Note: the PDK is modified. The flow below ran on IHP SG13G2 with a modified .lib file, in which the cells' delays, pin capacitances and power were randomly rescaled. The results are therefore not those of the original IHP SG13G2. The other PDK files (.lef, .gds, wire RC) are unchanged.

**config.mk**
```make
export PLATFORM = ihp-sg13g2
export DESIGN_NAME = uart_rx_engine
export DESIGN_NICKNAME = d
export VERILOG_FILES = /design/src/rtl/uart_pkg.sv /design/src/rtl/uart_sync.sv /design/src/rtl/uart_rx_engine.sv
export SDC_FILE = /design/constraint.sdc
export NUM_CORES = 1
export LEC_CHECK = 0
export BUFFER_PORTS_ARGS = -buffer_cell sg13g2_buf_4
export CAP_MARGIN = 5
export CORE_MARGIN = 18
export CORE_UTILIZATION = 40
export CTS_CLUSTER_DIAMETER = 30
export DETAILED_ROUTE_END_ITERATION = 16
export LIB_FILES = /design/modified/sg13g2_stdcell_typ_1p20V_25C.lib
export SYNTH_ARGS = -nofsm -noshare
export SYNTH_HDL_FRONTEND = slang
export SYNTH_SLANG_ARGS = --single-unit
```
**constraint.sdc**
```tcl
create_clock -name clk -period 1.56 [get_ports clk]
set_input_delay 0.078 -clock clk [delete_from_list [all_inputs] [get_ports clk]]
set_output_delay 0.078 -clock clk [all_outputs]
set_load 0.02 [all_outputs]
```
**src/rtl/uart_pkg.sv**
```systemverilog
// Shared UART definitions: frame state encoding and the parity helper used by
// the rx/tx engines and their benches.
package uart_pkg;

  typedef enum logic [2:0] {
    IDLE   = 3'd0,
    START  = 3'd1,
    DATA   = 3'd2,
    PARITY = 3'd3,
    STOP   = 3'd4,
    BREAK  = 3'd5
  } uart_state_e;

  // Expected parity bit for up to 9 data bits; narrower words are zero-extended,
  // which leaves the XOR unchanged.
  function automatic logic parity_bit(input logic [8:0] data, input logic odd);
    return (^data) ^ odd;
  endfunction

endpackage

```
**src/rtl/uart_sync.sv**
```systemverilog
// Multi-stage synchroniser for an asynchronous idle-high line; all stages
// reset to 1 so no spurious falling edge appears coming out of reset.
module uart_sync #(
  parameter int STAGES = 2
) (
  input  logic clk,
  input  logic rst,
  input  logic d_i,
  output logic q_o
);

  logic [STAGES-1:0] sync_q;

  always_ff @(posedge clk or posedge rst) begin
    if (rst) sync_q <= '1;
    else     sync_q <= {sync_q[STAGES-2:0], d_i};
  end

  assign q_o = sync_q[STAGES-1];

endmodule

```
**src/rtl/uart_rx_engine.sv**
```systemverilog
// UART receive engine: validated start bit, mid-bit oversampled data, optional
// parity, 1 or 2 stop bits, framing/parity error reporting and break handling.
module uart_rx_engine
  import uart_pkg::*;
#(
  parameter int DATA_BITS   = 8,
  parameter int OVERSAMPLE  = 16,
  parameter int PARITY_EN   = 0,
  parameter int PARITY_ODD  = 0,
  parameter int STOP_BITS   = 1,
  parameter int SYNC_STAGES = 2
) (
  input  logic                 clk,
  input  logic                 rst,
  input  logic                 rx,
  input  logic                 tick,
  output logic [DATA_BITS-1:0] data_out,
  output logic                 valid,
  output logic                 parity_err,
  output logic                 framing_err,
  output logic                 busy,
  output logic                 sample
);

  localparam int TW = $clog2(OVERSAMPLE);
  localparam int BW = $clog2(DATA_BITS + 1);
  localparam logic [TW-1:0] HALF_LAST = TW'(OVERSAMPLE / 2 - 1);
  localparam logic [TW-1:0] OS_LAST   = TW'(OVERSAMPLE - 1);
  localparam logic [BW-1:0] DATA_LAST = BW'(DATA_BITS - 1);
  localparam logic [BW-1:0] STOP_LAST = BW'(STOP_BITS - 1);
  localparam logic          ODD       = (PARITY_ODD != 0);
  localparam bit            HAS_PAR   = (PARITY_EN != 0);

  logic                 rx_s;
  uart_state_e          state_q, state_d;
  logic [TW-1:0]        tick_cnt_q, tick_cnt_d;
  logic [BW-1:0]        bit_cnt_q, bit_cnt_d;
  logic                 par_err_q, par_err_d;
  logic                 frm_err_q, frm_err_d;
  logic [DATA_BITS-1:0] data_q, data_d;
  logic                 perr_q, perr_d;
  logic                 ferr_q, ferr_d;
  logic                 valid_q, valid_d;
  logic                 sample_q, sample_d;
  logic [DATA_BITS-1:0] shift_q;
  logic                 shift_en;

  uart_sync #(.STAGES(SYNC_STAGES)) u_sync (
    .clk (clk),
    .rst (rst),
    .d_i (rx),
    .q_o (rx_s)
  );

  always_comb begin
    state_d    = state_q;
    tick_cnt_d = tick_cnt_q;
    bit_cnt_d  = bit_cnt_q;
    par_err_d  = par_err_q;
    frm_err_d  = frm_err_q;
    data_d     = data_q;
    perr_d     = perr_q;
    ferr_d     = ferr_q;
    valid_d    = 1'b0;
    sample_d   = 1'b0;
    shift_en   = 1'b0;
    if (tick) begin
      tick_cnt_d = tick_cnt_q + 1'b1;
      case (state_q)
        IDLE: begin
          tick_cnt_d = '0;
          if (!rx_s) state_d = START;
        end
        // Start validation is not reported on sample; a high line here is a glitch.
        START: if (tick_cnt_q == HALF_LAST) begin
          tick_cnt_d = '0;
          bit_cnt_d  = '0;
          par_err_d  = 1'b0;
          frm_err_d  = 1'b0;
          state_d    = rx_s ? IDLE : DATA;
        end
        DATA: if (tick_cnt_q == OS_LAST) begin
          tick_cnt_d = '0;
          sample_d   = 1'b1;
          shift_en   = 1'b1;
          bit_cnt_d  = bit_cnt_q + 1'b1;
          if (bit_cnt_q == DATA_LAST) begin
            bit_cnt_d = '0;
            state_d   = HAS_PAR ? PARITY : STOP;
          end
        end
        PARITY: if (tick_cnt_q == OS_LAST) begin
          tick_cnt_d = '0;
          sample_d   = 1'b1;
          par_err_d  = parity_bit(9'(shift_q), ODD) != rx_s;
          state_d    = STOP;
        end
        STOP: if (tick_cnt_q == OS_LAST) begin
          tick_cnt_d = '0;
          sample_d   = 1'b1;
          frm_err_d  = frm_err_q | ~rx_s;
          bit_cnt_d  = bit_cnt_q + 1'b1;
          if (bit_cnt_q == STOP_LAST) begin
            bit_cnt_d = '0;
            valid_d   = 1'b1;
            data_d    = shift_q;
            perr_d    = HAS_PAR ? par_err_q : 1'b0;
            ferr_d    = frm_err_d;
            state_d   = frm_err_d ? BREAK : IDLE;
          end
        end
        // A line held low after a bad stop bit must not be read as new frames.
        BREAK: begin
          tick_cnt_d = '0;
          if (rx_s) state_d = IDLE;
        end
        default: state_d = IDLE;
      endcase
    end
  end

  always_ff @(posedge clk or posedge rst) begin
    if (rst) begin
      state_q    <= IDLE;
      tick_cnt_q <= '0;
      bit_cnt_q  <= '0;
      par_err_q  <= 1'b0;
      frm_err_q  <= 1'b0;
      data_q     <= '0;
      perr_q     <= 1'b0;
      ferr_q     <= 1'b0;
      valid_q    <= 1'b0;
      sample_q   <= 1'b0;
    end else begin
      state_q    <= state_d;
      tick_cnt_q <= tick_cnt_d;
      bit_cnt_q  <= bit_cnt_d;
      par_err_q  <= par_err_d;
      frm_err_q  <= frm_err_d;
      data_q     <= data_d;
      perr_q     <= perr_d;
      ferr_q     <= ferr_d;
      valid_q    <= valid_d;
      sample_q   <= sample_d;
    end
  end

  // LSB arrives first, so after DATA_BITS right-shifts it sits at bit 0.
  always_ff @(posedge clk) begin
    if (shift_en) shift_q <= {rx_s, shift_q[DATA_BITS-1:1]};
  end

  assign data_out    = data_q;
  assign valid       = valid_q;
  assign parity_err  = perr_q;
  assign framing_err = ferr_q;
  assign sample      = sample_q;
  assign busy        = (state_q != IDLE);

endmodule
```
**ihp-sg13g2_excerpts/config.mk**
```make
# Some lines of ihp-sg13g2/config.mk
# A value set with ?= is a default, which the design's own settings replace.
export DONT_USE_CELLS += \
sg13g2_lgcp_1 \
sg13g2_sighold \
sg13g2_slgcp_1 \
sg13g2_dfrbp_2
export IO_PLACER_V ?= Metal2
export IO_PLACER_H ?= Metal3
export CORE_MARGIN ?= 17.5
export PLACE_DENSITY ?= 0.65
export MIN_ROUTING_LAYER    ?= Metal2
export MAX_ROUTING_LAYER    ?= Metal5
```
**ihp-sg13g2_excerpts/tech.lef**
```lef
# Some lines of ihp-sg13g2/lef/sg13g2_tech.lef
LAYER Metal2
  TYPE ROUTING ;
  DIRECTION VERTICAL ;
  PITCH 0.48 ;
  WIDTH 0.20 ;
END Metal2
LAYER Metal3
  TYPE ROUTING ;
  DIRECTION HORIZONTAL ;
  PITCH 0.42 ;
  WIDTH 0.20 ;
END Metal3
LAYER Metal4
  TYPE ROUTING ;
  DIRECTION VERTICAL ;
  PITCH 0.48 ;
  WIDTH 0.20 ;
END Metal4
LAYER Metal5
  TYPE ROUTING ;
  DIRECTION HORIZONTAL ;
  PITCH 0.42 ;
  WIDTH 0.20 ;
END Metal5
# Some lines of ihp-sg13g2/lef/sg13g2_stdcell.lef
SITE CoreSite
  CLASS CORE ;
  SIZE 0.48 BY 3.78 ;
END CoreSite
```
**ihp-sg13g2_excerpts/setRC.tcl**
```tcl
# Some lines of ihp-sg13g2/setRC.tcl
# kohm/um and pF/um, for estimates until the routed wires are extracted.
set_layer_rc -layer Metal2 -resistance 2.53519E-03 -capacitance 1.69121E-04
set_layer_rc -layer Metal3 -resistance 1.54329E-03 -capacitance 1.82832E-04
set_layer_rc -layer Metal4 -resistance 6.31424E-04 -capacitance 1.66454E-04
set_layer_rc -layer Metal5 -resistance 6.84051E-04 -capacitance 8.57431E-05
set_wire_rc -signal -resistance 2.07259E-03 -capacitance 1.73072E-04
set_wire_rc -clock -resistance 2.48603E-03 -capacitance 1.44812E-04
```
**ihp-sg13g2_excerpts/modified/cells.lib**
```liberty
/* modified .lib: these are not the original PDK's values */
/* An excerpt, not the whole library; the values are the modified ones that the flow read. Cells:
   for some kinds of gate, the type with the most instances after synthesis of the first run. It
   also covers part of the worst setup path after layout of the first run. Delay tables are given
   for some arcs of that path, cut to the rows and columns near its slews and loads. Of an arc's
   conditions, only those that set its delay on the path are kept. The other tables are samples, cut
   to their first index points. Other cells, attributes and tables are omitted. */
/* /design/modified/sg13g2_stdcell_typ_1p20V_25C.lib (modified) */
library (sg13g2_stdcell_typ_1p20V_25C) {
  delay_model : table_lookup;
  capacitive_load_unit (1,pf);
  leakage_power_unit : "1pW";
  time_unit : "1ns";
  voltage_unit : "1V";
  nom_voltage : 1.2;
  power_lut_template (POWER_7x7ds1) {
    variable_1 : input_transition_time;
    variable_2 : total_output_net_capacitance;
  }
  lu_table_template (TIMING_DELAY_7x7ds1) {
    variable_1 : input_net_transition;
    variable_2 : total_output_net_capacitance;
  }
  power_lut_template (passive_POWER_7x1ds1) {
    variable_1 : input_transition_time;
  }
  cell (sg13g2_a21oi_1) {
    area : 9.072;
    cell_leakage_power : 89.2921;
    pin (Y) {
      direction : "output";
      function : "!((A1*A2)+B1)";
    }
    pin (A1) {
      direction : "input";
      capacitance : 0.00283308;
    }
    pin (A2) {
      direction : "input";
      capacitance : 0.00286652;
    }
    pin (B1) {
      direction : "input";
      capacitance : 0.00270559;
    }
  }
  cell (sg13g2_a221oi_1) {
    area : 14.5152;
    pin (Y) {
      direction : "output";
      function : "!((A1*A2)+(B1*B2)+C1)";
      timing () {
        related_pin : "A2";
        timing_sense : negative_unate;
        timing_type : combinational;
        when : "(A1 * B1 * !B2 * !C1)";
        cell_rise (TIMING_DELAY_7x7ds1) {
          index_1 ("0.0186, 0.0966, 0.174");
          index_2 ("0.001, 0.0234, 0.039");
          values ( \
            "0.14709, 0.394666, 0.564831", \
            "0.184621, 0.433756, 0.604178", \
            "0.210118, 0.462795, 0.633489" \
          );
        }
      }
    }
    pin (A1) {
      direction : "input";
      capacitance : 0.00278856;
    }
    pin (A2) {
      direction : "input";
      capacitance : 0.00282232;
    }
    pin (B1) {
      direction : "input";
      capacitance : 0.00274906;
    }
    pin (B2) {
      direction : "input";
      capacitance : 0.00283935;
    }
    pin (C1) {
      direction : "input";
      capacitance : 0.00268455;
    }
  }
  cell (sg13g2_and3_1) {
    area : 12.7008;
    cell_leakage_power : 87.9972;
    pin (X) {
      direction : "output";
      function : "(A*B*C)";
      timing () {
        related_pin : "A";
        timing_sense : positive_unate;
        timing_type : combinational;
        cell_rise (TIMING_DELAY_7x7ds1) {
          index_1 ("0.0186, 0.0966, 0.174");
          index_2 ("0.001, 0.0234");
          values ( \
            "0.125861, 0.231711", \
            "0.17038, 0.276945", \
            "0.202789, 0.311503" \
          );
        }
      }
    }
    pin (A) {
      direction : "input";
      capacitance : 0.00223143;
    }
    pin (B) {
      direction : "input";
      capacitance : 0.00221268;
    }
    pin (C) {
      direction : "input";
      capacitance : 0.00221978;
    }
  }
  cell (sg13g2_buf_8) {
    area : 23.5872;
    cell_leakage_power : 678.836;
    pin (X) {
      direction : "output";
      function : "A";
      timing () {
        related_pin : "A";
        timing_sense : positive_unate;
        timing_type : combinational;
        cell_rise (TIMING_DELAY_7x7ds1) {
          index_1 ("0.0186, 0.0966");
          index_2 ("0.001, 0.1872");
          values ( \
            "0.0910688, 0.209799", \
            "0.152696, 0.273343" \
          );
        }
      }
    }
    pin (A) {
      direction : "input";
      capacitance : 0.00719526;
    }
  }
  cell (sg13g2_dfrbpq_1) {
    area : 48.9888;
    cell_leakage_power : 367.572;
    pin (Q) {
      direction : "output";
      function : "IQ";
      timing () {
        related_pin : "CLK";
        timing_sense : non_unate;
        timing_type : rising_edge;
        cell_rise (TIMING_DELAY_7x7ds1) {
          index_1 ("0.0186, 0.0966");
          index_2 ("0.001, 0.0234, 0.039");
          values ( \
            "0.161001, 0.228203, 0.272818", \
            "0.199699, 0.267493, 0.312228" \
          );
        }
      }
    }
    pin (CLK) {
      direction : "input";
      capacitance : 0.00290816;
      internal_power () {
        rise_power (passive_POWER_7x1ds1) {
          index_1 ("0.0186, 0.0966");
          values ( \
            "0.0101631, 0.00980766" \
          );
        }
      }
    }
    pin (D) {
      direction : "input";
      capacitance : 0.0014906;
    }
    pin (RESET_B) {
      direction : "input";
      capacitance : 0.00534099;
    }
    ff (IQ,IQN) {
      clear : "RESET_B'";
      clocked_on : "CLK";
      next_state : "D";
    }
  }
  cell (sg13g2_inv_1) {
    area : 5.4432;
    cell_leakage_power : 50.4026;
    pin (Y) {
      direction : "output";
      function : "!(A)";
      timing () {
        related_pin : "A";
        timing_sense : negative_unate;
        timing_type : combinational;
        cell_rise (TIMING_DELAY_7x7ds1) {
          index_1 ("0.0186, 0.0966, 0.174");
          index_2 ("0.001, 0.0234");
          values ( \
            "0.0240607, 0.0993294", \
            "0.0466051, 0.149033", \
            "0.0578674, 0.188405" \
          );
        }
      }
    }
    pin (A) {
      direction : "input";
      capacitance : 0.0031542;
    }
  }
  cell (sg13g2_mux2_1) {
    area : 18.144;
    cell_leakage_power : 187.218;
    pin (X) {
      direction : "output";
      function : "(!S*A0)+(S*A1)";
      timing () {
        related_pin : "S";
        timing_sense : negative_unate;
        timing_type : combinational;
        when : "(A0 * !A1)";
        cell_fall (TIMING_DELAY_7x7ds1) {
          index_1 ("0.0966, 0.174");
          index_2 ("0.001, 0.0234");
          values ( \
            "0.182312, 0.252277", \
            "0.204862, 0.274702" \
          );
        }
      }
      internal_power () {
        related_pin : "S";
        rise_power (POWER_7x7ds1) {
          index_1 ("0.0186, 0.0966, 0.174");
          index_2 ("0.001, 0.0234, 0.039");
          values ( \
            "0.00907677, 0.00945737, 0.00948487", \
            "0.00898543, 0.00934673, 0.00940513", \
            "0.00895423, 0.00924473, 0.00930633" \
          );
        }
      }
    }
    pin (A0) {
      direction : "input";
      capacitance : 0.0025303;
    }
    pin (A1) {
      direction : "input";
      capacitance : 0.002625;
    }
    pin (S) {
      direction : "input";
      capacitance : 0.00459578;
    }
  }
  cell (sg13g2_nand2_1) {
    area : 7.2576;
    cell_leakage_power : 74.746;
    pin (Y) {
      direction : "output";
      function : "!(A*B)";
    }
    pin (A) {
      direction : "input";
      capacitance : 0.00242418;
    }
    pin (B) {
      direction : "input";
      capacitance : 0.00250162;
    }
  }
  cell (sg13g2_nand3_1) {
    area : 9.072;
    pin (Y) {
      direction : "output";
      function : "!(A*B*C)";
      timing () {
        related_pin : "C";
        timing_sense : negative_unate;
        timing_type : combinational;
        cell_fall (TIMING_DELAY_7x7ds1) {
          index_1 ("0.0966, 0.174, 0.3294");
          index_2 ("0.001, 0.0234, 0.039");
          values ( \
            "0.11605, 0.313268, 0.444067", \
            "0.139845, 0.350256, 0.482779", \
            "0.172549, 0.413601, 0.553757" \
          );
        }
      }
    }
    pin (A) {
      direction : "input";
      capacitance : 0.00241901;
    }
    pin (B) {
      direction : "input";
      capacitance : 0.00252797;
    }
    pin (C) {
      direction : "input";
      capacitance : 0.0025025;
    }
  }
  cell (sg13g2_nor2_1) {
    area : 7.2576;
    cell_leakage_power : 81.265;
    pin (Y) {
      direction : "output";
      function : "!(A+B)";
    }
    pin (A) {
      direction : "input";
      capacitance : 0.0022197;
    }
    pin (B) {
      direction : "input";
      capacitance : 0.00213091;
    }
  }
  cell (sg13g2_nor2b_2) {
    area : 12.7008;
    pin (Y) {
      direction : "output";
      function : "!(A+!B_N)";
      timing () {
        related_pin : "B_N";
        timing_sense : positive_unate;
        timing_type : combinational;
        cell_rise (TIMING_DELAY_7x7ds1) {
          index_1 ("0.174, 0.3294");
          index_2 ("0.001, 0.0468");
          values ( \
            "0.161686, 0.317109", \
            "0.203941, 0.361187" \
          );
        }
      }
    }
    pin (A) {
      direction : "input";
      capacitance : 0.0041403;
    }
    pin (B_N) {
      direction : "input";
      capacitance : 0.00195674;
    }
  }
  cell (sg13g2_o21ai_1) {
    area : 9.072;
    cell_leakage_power : 101.312;
    pin (Y) {
      direction : "output";
      function : "!((A1+A2)*B1)";
      timing () {
        related_pin : "A1";
        timing_sense : negative_unate;
        timing_type : combinational;
        cell_rise (TIMING_DELAY_7x7ds1) {
          index_1 ("0.0186, 0.0966, 0.174");
          index_2 ("0.001, 0.0234");
          values ( \
            "0.0588205, 0.196792", \
            "0.0839065, 0.225308", \
            "0.100218, 0.249713" \
          );
        }
      }
      internal_power () {
        related_pin : "B1";
        rise_power (POWER_7x7ds1) {
          index_1 ("0.0186, 0.0966, 0.174");
          index_2 ("0.001, 0.0234, 0.039");
          values ( \
            "0.00113925, 0.00148473, 0.0014796", \
            "0.00103608, 0.00132595, 0.00135217", \
            "0.00113583, 0.00122864, 0.00132037" \
          );
        }
      }
    }
    pin (A1) {
      direction : "input";
      capacitance : 0.00320297;
    }
    pin (A2) {
      direction : "input";
      capacitance : 0.00317357;
    }
    pin (B1) {
      direction : "input";
      capacitance : 0.00304915;
    }
  }
  cell (sg13g2_or2_1) {
    area : 9.072;
    cell_leakage_power : 91.916;
    pin (X) {
      direction : "output";
      function : "(A+B)";
      timing () {
        related_pin : "B";
        timing_sense : positive_unate;
        timing_type : combinational;
        cell_fall (TIMING_DELAY_7x7ds1) {
          index_1 ("0.0186, 0.0966, 0.174");
          index_2 ("0.001, 0.0234, 0.039");
          values ( \
            "0.131605, 0.230716, 0.285576", \
            "0.180505, 0.28094, 0.336297", \
            "0.215187, 0.31794, 0.373654" \
          );
        }
      }
    }
    pin (A) {
      direction : "input";
      capacitance : 0.00271563;
    }
    pin (B) {
      direction : "input";
      capacitance : 0.00252683;
    }
  }
  cell (sg13g2_tiehi) {
    area : 7.2576;
    cell_leakage_power : 31.3557;
    pin (L_HI) {
      direction : "output";
      function : "1";
    }
  }
  cell (sg13g2_xnor2_1) {
    area : 14.5152;
    cell_leakage_power : 175.29;
    pin (Y) {
      direction : "output";
      function : "!(A^B)";
      timing () {
        related_pin : "A";
        timing_sense : non_unate;
        timing_type : combinational;
        cell_rise (TIMING_DELAY_7x7ds1) {
          index_1 ("0.0186, 0.0966");
          index_2 ("0.001, 0.0234");
          values ( \
            "0.0511323, 0.17523", \
            "0.0770215, 0.205468" \
          );
        }
      }
    }
    pin (A) {
      direction : "input";
      capacitance : 0.00505961;
    }
    pin (B) {
      direction : "input";
      capacitance : 0.00457948;
    }
  }
}
```
# results with the modified .lib
Cells and area after synthesis of the first run, for the excerpt's cell types.
Cells by type: dfrbpq_1 (number 33, area 1616.6 um^2); mux2_1 (number 18, area 326.6 um^2); o21ai_1 (number 15, area 136.1 um^2); nor2_1 (number 11, area 79.8 um^2); a21oi_1 (number 8, area 72.6 um^2); nand2_1 (number 7, area 50.8 um^2); inv_1 (number 7, area 38.1 um^2); nand3_1 (number 4, area 36.3 um^2); or2_1 (number 3, area 27.2 um^2); xnor2_1 (number 2, area 29.0 um^2); and3_1 (number 2, area 25.4 um^2); buf_8 (number 1, area 23.6 um^2); a221oi_1 (number 1, area 14.5 um^2); nor2b_2 (number 1, area 12.7 um^2); tiehi (number 1, area 7.3 um^2); types not in the excerpt (16) (number 25, area 295.7 um^2); total (number 139, area 2792.3 um^2).

Worst setup path after layout of the first run, arc by arc. Extracted parasitics: loads include the wires, and delays are computed at the effective capacitance, not at the whole load.

Kind: register -> register. Launch clock arrival: 0.3776 ns.

Arcs: dfrbpq_1 (arc CLK -> Q, transitions rise -> rise, input wire delay 0.0000 ns, input slew 0.0651 ns, fanout 8, load capacitance 0.0311 pF, cell delay 0.2734 ns, output arrival 0.6510 ns); nand3_1 (arc C -> Y, transitions rise -> fall, input wire delay 0.0006 ns, input slew 0.1358 ns, fanout 2, load capacitance 0.0060 pF, cell delay 0.1734 ns, output arrival 0.8250 ns); or2_1 (arc B -> X, transitions fall -> fall, input wire delay 0.0000 ns, input slew 0.1187 ns, fanout 1, load capacitance 0.0050 pF, cell delay 0.2084 ns, output arrival 1.0334 ns); a221oi_1 (arc A2 -> Y, transitions fall -> rise, input wire delay 0.0000 ns, input slew 0.0534 ns, fanout 2, load capacitance 0.0105 pF, cell delay 0.2686 ns, output arrival 1.3021 ns); nor2b_2 (arc B_N -> Y, transitions rise -> rise, input wire delay 0.0001 ns, input slew 0.2387 ns, fanout 3, load capacitance 0.0154 pF, cell delay 0.2283 ns, output arrival 1.5306 ns); mux2_1 (arc S -> X, transitions rise -> fall, input wire delay 0.0001 ns, input slew 0.1007 ns, fanout 1, load capacitance 0.0023 pF, cell delay 0.1876 ns, output arrival 1.7183 ns).

Arrival: 1.7183 ns. Required time: 1.8388 ns. Slack: 0.1205 ns.

# results with the modified .lib
==> results of run 1 <==
## metrics by stage
step / hold slack [ns] / total power, W / cell area [sq um] / worst slack, ns / util [%]
final: 0.05485 / 0.001823 / 3309 / 0.1205 / 50.21
after CTS: 0.002192 / 0.001833 / 3291 / 0.1189 / 49.93
after global routing: 0.03586 / 0.001910 / 3309 / 0.0007099 / 50.21
after floorplan: 0.1333 / 0.001331 / 2843 / 0.2295 / -
after detailed placement: 0.1901 / 0.001405 / 3090 / 0.1640 / 46.88
after global placement: 0.1906 / 0.001395 / 3090 / 0.1845 / 46.88
## final timing paths
check | start | end | slack, ns | depth (start not counted)
max in group asynchronous | rst | sample | 0.98 | 3
worst max-delay path | bit_cnt_q[0] | state_q[2] | 0.12 | 5
worst max register to register | bit_cnt_q[0] | state_q[2] | 0.12 | 5
worst min-delay path | tick | tick_cnt_q[2] | 0.05 | 4
min in group asynchronous | rst | tick_cnt_q[0] | 0.08 | 2
worst min register to register | u_sync.sync_q[0] | u_sync.sync_q[1] | 0.21 | 0
## cells by family (layout without fill, tap and decap cells)
kind of cell	Yosys count	in the layout	synth area share (%)
XOR/XNOR	4	4	2.079
AO/OA/AOI/OAI	25	25	8.381
other	2	9	0.5198
AND/OR/NAND/NOR	46	46	16.11
multiplexers	18	18	11.70
buffers and inverters	11	52	3.314
flip-flops	33	33	57.90
## routing by layer
layer	up-vias	GRT usage (%)
Metal1	591	-
Metal2	484	12.33
Metal3	6	7.063
Metal4	0	0
Metal5	-	0
## what timing repair did
action	CTS	global route
setup buffers	0	0
endpoints found under the hold margin	3	1
endpoints found under the setup margin	0	2
resized for setup	0	1
hold buffers	2	1
## power breakdown
group | switching, W | total (W) | internal, W
logic | 0.000130 | 0.000238 | 0.000109
registers | 0.0000448 | 0.00116 | 0.00111
clock network | 0.000210 | 0.000429 | 0.000218
total | 0.000385 | 0.00182 | 0.00144
## worst max-delay path: cells and delay by family, from the launching register on
family | cells | cell delay (ns)
and+or+nand+nor | 3 | 0.61
DFF | 1 | 0.27
AOI/OAI and AO/OA | 1 | 0.27
muxes | 1 | 0.19
## sequential cells by signal (all words and copies together) (netlist names)
name	flops
valid	1
shift_q	8
data_out	8
frm_err_q	1
u_sync.sync_q	2
state_q	3
bit_cnt_q	4
framing_err	1
tick_cnt_q	4
sample	1
## layout make-up
class,count,area [sq um]
clock inverters,7,38.10
flip-flops and latches,33,1617
multi-input cells,93,1069
clock buffers,9,130.6
fillers,371,3282
inverters,7,38.10
tie cells,9,65.32
repair buffers,29,352.0
## cells in the mapped netlist
master / count / area [sq um]
and3_1: 2 / 25.40
nor2_1: 11 / 79.83
buf_1: 1 / 7.258
nor3_2: 1 / 16.33
o21ai_1: 15 / 136.1
a21oi_1: 8 / 72.58
or2_1: 3 / 27.22
nand2_2: 2 / 21.77
buf_4: 1 / 14.52
nand3b_1: 1 / 12.70
nand3_1: 4 / 36.29
or4_1: 1 / 14.52
tiehi: 1 / 7.258
buf_2: 1 / 9.072
tielo: 1 / 7.258
inv_1: 7 / 38.10
dfrbpq_1: 33 / 1617
xor2_1: 2 / 29.03
nor2b_2: 1 / 12.70
nand4_1: 2 / 21.77
nor4_2: 2 / 43.55
nand2b_1: 4 / 36.29
nand2_1: 7 / 50.80
a22oi_1: 1 / 10.85
and2_1: 2 / 18.14
a221oi_1: 1 / 14.52
and4_1: 1 / 14.52
mux2_1: 18 / 326.6
xnor2_1: 2 / 29.03
nor3_1: 2 / 18.14
buf_8: 1 / 23.59
## layout by cell type (no fill, tap or decap), types with 3 or more instances in the layout
master,instances
a21oi_1,8
buf_1,8
buf_2,3
buf_4,24
dfrbpq_1,33
dlygate4sd3_1,3
inv_1,14
mux2_1,18
nand2_1,7
nand2b_1,4
nand3_1,4
nor2_1,11
o21ai_1,15
or2_1,3
tiehi,8
==> metrics.md, run 1 <==
| Metric | Value |
|---|---|
| Max-slew violations | `0` |
| Crit path capture type | `register` |
| Synth Warn # | `1` |
| WL/cell | `22.76 um` |
| Clock slew at reported path FFs | `0.07 ns` |
| Via density | `5.781` |
| Initial drt markers | `27` |
| Setup violations, final | `0` |
| Detail Route Antenna Nets | `0` |
| Total leakage power | `131.0 nW` |
| Die height | `119.6 um` |
| Chip width | `119.6 um` |
| Worst Path Arrival | `1.72 ns` |
| Min cycle time layout | `1.439 ns` |
| CP max-delay cell | `dfrbpq_1` |
| Wire length on Metal2 | `roughly 2.4 mm` |
| CTS root buffer | `buf_4` |
| Status | `completed` |
| Fmax | `694.7 MHz` |
| Clk_skew | `roughly 0.011 ns` |
| Final Hold Viols | `0` |
| DRC Markers | `0` |
| Final GP Congestion | `0.4588` |
| Critical Path Fanout Max | `8` |
| Max clock buf depth | `2` |
| Worst-Skew Late Latency | `0.39 ns` |
| CP Cell Sequence | `nand3_1, or2_1, a221oi_1, nor2b_2, mux2_1` |
| TritonCTS buffer count | `9` |
| RSZ-0062 raised after global routing | `false` |
| Uppermost layer routed | `Metal4` |
| Fin Setup TNS | `0 ns` |
| # Taps | `0` |
| Number of synthesized register bits | `33` |
| Maxcap violations | `0` |
| Syn avg cell area | `20.09 sq um` |
| Worst hold-check path type | `input pin to register` |
| Metal3 routed WL | `approximately 1.9 mm` |
| CP Class | `register to register` |
| Dpl hpwl | `3.131 mm` |
| DP Cell Count | `~170` |
| Clock Sinks | `33` |
| Max H-tree Level | `3` |
| First-pass GRT wire length | `7.070 mm` |
| DR vias | `1081` |
| DR WL Metal4 | `13 um` |
| Core footprint | `6592 sq um` |
| Share of layout cells above drive strength 1 | `17.65%` |
| Final Instance Count excl. Fillers | `187` |
| Antenna diodes | `0` |
| Sequential area share after synthesis | `57.90%` |
| Synth-to-layout area growth | `18.52%` |
| Post-layout net count | `186` |
| Drt first pass iters | `4` |
| CP max stage delay | `between 0.2 and 0.3 ns` |
| Mapped cell area | `2792 sq um` |
| CTS tree | `done` |
| Io pins | `17` |
| Final worst-path cycle share | `92.28%` |
| Worst Path Required | `1.84 ns` |
| Slew headroom | `85.35%` |
| Initial Util | `about 42%` |
| Cell count after synthesis | `139` |
| GRT Total Usage | `4.686%` |
| Largest net degree at the start of global routing | `9` |
| Crit path launch type | `register` |
| Rows | `21` |
| IO Port Bufs | `15` |
| Max-fanout violation count | `0` |
| Initial antenna violation count | `0` |
| Post-Route WL | `between 4 and 5 mm` |
| Post-synth cell types | `31` |
| PwrDens | `550.7 nW/um^2` |
| Worst-margin pin slew | `approximately 0.37 ns` |
| Die area | `approximately 14000 sq um` |
| Peak supply drop | `5.068 mV` |
| Vias in the first global route | `1164` |
| GRT overflow | `0` |
No activity file was read; power rests on OpenSTA's default activity.
==> run 2, diff against run 1 <==
Settings changed: BUFFER_PORTS_ARGS -buffer_cell sg13g2_buf_4 to default, DONT_BUFFER_PORTS from default to 1.
# results with the modified .lib
==> metrics.md, run 2 (synthesis gave the netlist of run 1 again) <==
| Metric | Value |
|---|---|
| Status | `completed` |
| Fin Setup TNS | `0 ns (unchanged)` |
| IO Port Bufs | `0 (-15)` |
| Post-layout net count | `177 (-4.8%)` |
| Max-slew violations | `0 (unchanged)` |
| Initial drt markers | `56 (+110%)` |
| WHS | `0.2100 ns (+0.1551 ns)` |
| Total leakage power | `133.2 nW (+1.7%)` |
| Drt first pass iters | `4 (unchanged)` |
| Critical path depth | `6 (+1)` |
| Final Util | `47.54% (-2.7 points)` |
| Initial antenna violation count | `0 (unchanged)` |
| Post-Route WL | `4.068 mm (-4.4%)` |
| Most common cell after layout, fill and taps aside | `dfrbpq_1` |
| Share of layout cells above drive strength 1 | `9.551% (-8.1 points)` |
| # Taps | `0 (unchanged)` |
| Metal3 routed WL | `1.857 mm (+0.27%)` |
| CP endpoint | `data_out[0]` |
| CTS root buffer | `buf_4` |
| CP Class | `input pin to register` |
| Critical Path Fanout Max | `5 (-3)` |
| WL/cell | `22.85 um (+0.42%)` |
| Largest net degree at the start of global routing | `9 (unchanged)` |
| Worst R2R Path Depth | `5 (unchanged)` |
| Max H-tree Level | `3 (unchanged)` |
| Fmax | `667.0 MHz (-4.0%)` |
| Detail Route Antenna Nets | `0 (unchanged)` |
| Rows | `21 (unchanged)` |
| Beginning of the critical path | `tick` |
| Antenna diodes | `0 (unchanged)` |
| R2r setup slk | `0.10 ns (-0.02 ns)` |
| Chip width | `119.6 um (unchanged)` |
| WP buf/inv | `2 (+2)` |
| DRC Markers | `0 (unchanged)` |
| CP max stage delay | `0.66 ns (+0.39 ns)` |
| Vias in the first global route | `1130 (-2.9%)` |
| Die height | `119.6 um (unchanged)` |
| CTS tree | `done` |
| Post_cts resized | `0 (unchanged)` |
| Clk_skew | `0.004668 ns (-0.006056 ns)` |
| Final GP Congestion | `0.4605 (+0.37%)` |
| Max-fanout violation count | `0 (unchanged)` |
| Worst Path Arrival | `1.76 ns (+0.04 ns)` |
| GRT overflow | `0 (unchanged)` |
| Clock slew at reported path FFs | `0.07 ns (about the same)` |
| DP Cell Count | `155 (-7.7%)` |
| Clock Sinks | `33 (unchanged)` |
| Worst Path Required | `1.82 ns (-0.02 ns)` |
| RSZ-0062 raised after global routing | `true` |
| Dpl hpwl | `3.038 mm (-3.0%)` |
| Max clock buf depth | `2 (unchanged)` |
| Wire length on Metal2 | `2.140 mm (-10%)` |
| Maxcap violations | `0 (unchanged)` |
| PwrDens | `573.9 nW/um^2 (+4.2%)` |
| Die area | `14290 sq um (unchanged)` |
| CP max-delay cell | `dlygate4sd3_1` |
| Top delay family on crit path | `buffers and inverters` |
| Initial Util | `42.36% (unchanged)` |
| Min cycle time layout | `1.499 ns (+0.05986 ns)` |
| Worst-Skew Late Latency | `0.38 ns (about the same)` |
| Peak supply drop | `2.920 mV (-42%)` |
| Final worst-path cycle share | `96.11% (+3.8 points)` |
| Final Hold Viols | `0 (unchanged)` |
| Worst R2R Start | `bit_cnt_q[1]` |
| Most frequent cells in the layout | `dfrbpq_1 (33), mux2_1 (18), o21ai_1 (15), buf_1 (15), inv_1 (14)` |
| TritonCTS buffer count | `9 (unchanged)` |
| Crit path launch type | `input pin` |
| Crit path capture type | `register` |
| Synth-to-layout area growth | `12.22%` |
| Slew headroom | `85.00% (-0.35 points)` |
| Final Instance Count excl. Fillers | `178 (-4.8%)` |
| Worst-margin pin slew | `0.3760 ns (+0.008812 ns)` |
| Total power | `0.001798 W (-1.3%)` |
| CP Cell Sequence | `dlygate4sd3_1, and4_1, nand2_2, nor3_2, buf_2, mux2_1` |
| Via density | `6.011 (+4.0%)` |
| DR vias | `1070 (-1.0%)` |
| Core footprint | `6592 sq um (unchanged)` |
| First-pass GRT wire length | `6.912 mm (-2.2%)` |
| Setup violations, final | `0 (unchanged)` |
| Worst hold-check path type | `register to register` |
| DR WL Metal4 | `70 um (+440%)` |
| FF-to-FF End | `state_q[0]` |
| GRT Total Usage | `4.498% (-0.19 points)` |
| Io pins | `17 (unchanged)` |
## run 2: final cells by class
| class | count | area (sq um) |
|---|---|---|
| multi-input combinational | 93 | 1069 |
| tie | 9 | 65.32 |
| clock inverter | 7 | 38.10 |
| inverter | 7 | 38.10 |
| fill | 386 | 3458 |
| timing repair buffer | 20 | 176.0 |
| sequential | 33 | 1617 |
| clock buffer | 9 | 130.6 |
## run 2: through the flow
| stage | setup slack (ns) | cell area, sq um |
|---|---|---|
| after floorplan | 0.2295 | 2843 |
| after global placement | 0.1731 | 2887 |
| after detailed placement | 0.1436 | 2887 |
| after CTS | 0.05690 | 3104 |
| after global routing | -0.02121 | 3133 |
| final | 0.06065 | 3133 |
## run 2: metal layers
metal   track usage [%]  up-vias  part of all wire [%]
Metal3            7.190       18                    46
Metal2            11.29      476                    53
Metal4                0        0                   1.7
Metal5                0        -                     0
Metal1                -      576                     -
## run 2: worst min-delay path by stage
stage | endpoint | startpoint | slack, ns | depth (start not counted)
final | u_sync.sync_q[1] | u_sync.sync_q[0] | 0.21 | 0
after global routing | u_sync.sync_q[1] | u_sync.sync_q[0] | 0.22 | 0
after CTS | u_sync.sync_q[1] | u_sync.sync_q[0] | 0.21 | 0
after detailed placement | u_sync.sync_q[0] | rx | 0.14 | 1
after global placement | u_sync.sync_q[0] | rx | 0.14 | 1
after floorplan | u_sync.sync_q[0] | rx | 0.13 | 1
## run 2: power breakdown
group          internal [W]  switching [W]
clock              0.000218       0.000204
sequential          0.00111      0.0000428
combinational     0.0000948       0.000127
total               0.00142       0.000374
## run 2: what timing repair did
item	in CTS	in global routing
hold buffers	3	0
endpoints found under the hold margin	10	0
setup endpoints to repair	0	9
setup buffers	0	4
==> run 3, diff against run 2 <==
Settings changed: CORE_UTILIZATION 40 to 45, SYNTH_HIERARCHICAL from default to 1.
# results with the modified .lib
==> metrics.md, run 3 <==
| Metric | Value |
|---|---|
| Vias in the first global route | `1176 (+4.1%)` |
| End of the worst hold path | `frm_err_q` |
| CP Class | `register to register` |
| Mux share of post-synthesis cell area | `10.65% (-1.0 points)` |
| Area share of the largest cell type after synthesis | `55.48% (-2.4 points)` |
| Final Hold Viols | `5 (+5)` |
| GRT Total Usage | `5.035% (+0.54 points)` |
| Cell count after synthesis | `156 (+12%)` |
| WHS | `-0.1527 ns (-0.3626 ns)` |
| Most frequent cells in the layout | `dfrbpq_1 (30), inv_1 (19), mux2_1 (16)` |
| Post-synth cell types | `30 (-3.2%)` |
| Area of placed instances | `2923 sq um (+1.3%)` |
| Core footprint | `6363 sq um (-3.5%)` |
| Detail Route Antenna Nets | `0 (unchanged)` |
| Initial Util | `45.79% (+3.4 points)` |
| Worst-margin pin slew | `0.3307 ns (-0.04537 ns)` |
| Max-fanout violation count | `0 (unchanged)` |
| R2r setup slk | `0.02 ns (-0.08 ns)` |
| PwrDens | `646.1 nW/um^2 (+13%)` |
| Largest family of logic cells by synthesized area | `simple AND/OR/NAND/NOR gates` |
| Post-layout net count | `191 (+7.9%)` |
| Final worst-path cycle share | `98.83% (+2.7 points)` |
| Complex-gate fraction of the synthesized area | `10.27% (+1.9 points)` |
| Synth area leader | `dfrbpq_1` |
| Top-count cell post-synth | `dfrbpq_1` |
| Mapped cell area | `2914 sq um (+4.4%)` |
| CTS root buffer | `buf_4` |
| Worst Path Required | `1.82 ns (about the same)` |
| Most common cell after layout, fill and taps aside | `dfrbpq_1` |
| Worst Path Arrival | `1.81 ns (+0.05 ns)` |
| GRT overflow | `0 (unchanged)` |
| DP Cell Count | `166 (+7.1%)` |
| Io pins | `17 (unchanged)` |
| CTS tree | `done` |
| Crit path launch type | `register` |
| Post-Route WL | `4.535 mm (+11%)` |
| TritonCTS buffer count | `9 (unchanged)` |
| Max clock buf depth | `2 (unchanged)` |
| IO Port Bufs | `0 (unchanged)` |
| Slew headroom | `86.81% (+1.8 points)` |
| Via density | `6.406 (+6.6%)` |
| Final Instance Count excl. Fillers | `192 (+7.9%)` |
| Status | `finished, violations left` |
| Worst hold-check path type | `input pin to register` |
| XOR/XNOR Fraction of Synth Area | `0.9963% (-1.1 points)` |
| Final instance area | `3219 sq um (+2.7%)` |
| Total leakage power | `125.3 nW (-5.9%)` |
| Busiest grt layer | `Metal2` |
| Die area | `13570 sq um (-5.1%)` |
| Clk_skew | `0.006245 ns (+0.001577 ns)` |
| Maxcap violations | `0 (unchanged)` |
| RSZ-0062 raised after global routing | `true` |
| Share of layout cells above drive strength 1 | `11.46% (+1.9 points)` |
| Grt Metal2 use | `12.93% (+1.6 points)` |
| DR vias | `1230 (+15%)` |
| Final Util | `50.58% (+3.0 points)` |
| Worst-Skew Late Latency | `0.38 ns (about the same)` |
| Initial antenna violation count | `0 (unchanged)` |
| Final GP Congestion | `0.4637 (+0.69%)` |
| First-pass GRT wire length | `7.408 mm (+7.2%)` |
| Simple logic cell fraction of the synthesized area | `15.13% (-0.98 points)` |
| Worst Min Path Start | `tick` |
| Dpl hpwl | `3.418 mm (+13%)` |
| Antenna diodes | `0 (unchanged)` |
| Drt first pass iters | `4 (unchanged)` |
| DRC Markers | `0 (unchanged)` |
| FF-to-FF End | `bit_cnt_q[1]` |
| Fmax | `648.6 MHz (-2.8%)` |
| Prevailing post-synth register cell | `dfrbpq_1` |
| Largest net degree at the start of global routing | `9 (unchanged)` |
| Failing checks | `hold timing` |
| GR Util Metal4 | `0% (unchanged)` |
| Worst R2R Path Depth | `5 (unchanged)` |
| Initial drt markers | `113 (+100%)` |
| Clock Sinks | `33 (unchanged)` |
| Rows | `21 (unchanged)` |
| Critical Path Fanout Max | `7 (+2)` |
| # Taps | `0 (unchanged)` |
| Synth cell count leaders | `dfrbpq_1 (33), mux2_1 (16), o21ai_1 (14), nand2_1 (13), inv_1 (12)` |
| Syn avg cell area | `18.68 sq um (-7.0%)` |
| Post-Place Setup Slack | `-0.02814 ns (-0.1717 ns)` |
| Number of synthesized register bits | `33 (unchanged)` |
| Worst R2R Start | `tick_cnt_q[2]` |
| GR Util Metal3 | `7.876% (+0.69 points)` |
| # hold bufs at CTS | `4 (+1)` |
| Top cells by area, synth | `dfrbpq_1 (55%), mux2_1 (10%), o21ai_1 (4.4%), nand2_1 (3.2%), nor2_1 (2.7%)` |
| Synth Warn # | `4 (+3)` |
| Max H-tree Level | `3 (unchanged)` |
| WL/cell | `23.62 um (+3.4%)` |
| Peak supply drop | `3.526 mV (+21%)` |
| Clock slew at reported path FFs | `0.07 ns (about the same)` |
| PnR worst setup slack | `0.01823 ns (-0.04242 ns)` |
| Max-slew violations | `0 (unchanged)` |
| Die height | `116.5 um (-2.6%)` |
| Chip width | `116.5 um (-2.6%)` |
| Setup violations, final | `0 (unchanged)` |
| Min cycle time layout | `1.542 ns (+0.04242 ns)` |
| Synth-to-layout area growth | `10.46%` |
| Crit path capture type | `register` |
| Sequential area share after synthesis | `55.48% (-2.4 points)` |
| WHS Path Cells | `2 (+2)` |
[run 3: cell count changes after synthesis, moves of 3 or more]
cell,change
a21o_1,+4
a22oi_1,+3
inv_1,+5
inv_2,+3
nand2_1,+6
nand4_1,+3
or2_1,-3
[run 3: cell families after synthesis]
group	count (synthesis)
buf+inv	22
xor+xnor	2
other cells	2
mux	17
simple gates	50
compound gates	30
flops	33
[run 3: stage by stage]
| step | power [W] | TNS [ns] |
|---|---|---|
| 4_1_cts | 0.002073 | 0 |
| 2_1_floorplan | 0.001571 | 0 |
| 6_report | 0.002080 | 0 |
| 3_3_place_gp | 0.001618 | 0 |
| 3_5_place_dp | 0.001635 | -0.1280 |
| 5_1_grt | 0.002191 | -0.3047 |
[run 3: worst max-delay path by stage]
stage	to	cells after the start	startpoint	slack, ns
6_report	bit_cnt_q[1]	5	tick_cnt_q[2]	0.02
5_1_grt	bit_cnt_q[1]	5	tick_cnt_q[2]	-0.08
4_1_cts	bit_cnt_q[1]	5	tick_cnt_q[2]	0.03
3_5_place_dp	data_out[0]	5	tick_cnt_q[2]	-0.03
3_3_place_gp	shift_q[3]	5	tick_cnt_q[2]	0.04
2_1_floorplan	bit_cnt_q[0]	5	tick_cnt_q[2]	0.27
[run 3: area by class of cell]
class	count	area (sq um)
tie cells	9	65.32
inverters	15	87.09
flip-flops and latches	33	1622
multi-input cells	99	1083
repair buffers	20	192.3
clock buffers	9	130.6
fillers	351	3144
clock inverters	7	38.10
[run 3: per-layer routing]
| metal | part of all wire, % | vias up | wire length (um) |
|---|---|---|---|
| Metal4 | 5.2 | 0 | 237 |
| Metal5 | 0 | - | 0 |
| Metal1 | - | 620 | - |
| Metal2 | 50 | 550 | 2281 |
| Metal3 | 44 | 60 | 2016 |
[run 3: where the power goes]
group	internal [W]	switching, W	total, W
Combinational	0.000150	0.000258	0.000408
Sequential	0.00117	0.0000698	0.00124
Clock	0.000218	0.000209	0.000427
Total	0.00154	0.000537	0.00208
[run 3: timing repair]
| item | in CTS | in global routing |
|---|---|---|
| setup endpoints to repair | 14 | 23 |
| gates resized for setup | 3 | 4 |
| pin swaps | 0 | 6 |
| setup buffers | 0 | 6 |
| endpoints found under the hold margin | 10 | 5 |
[run 3: critical path, cell delays in order, from the launching register on]
cell	delay, ns
dfrbpq_2	0.22
nand4_1	0.26
nand2b_2	0.30
a22oi_1	0.32
and2_1	0.23
a21o_1	0.09
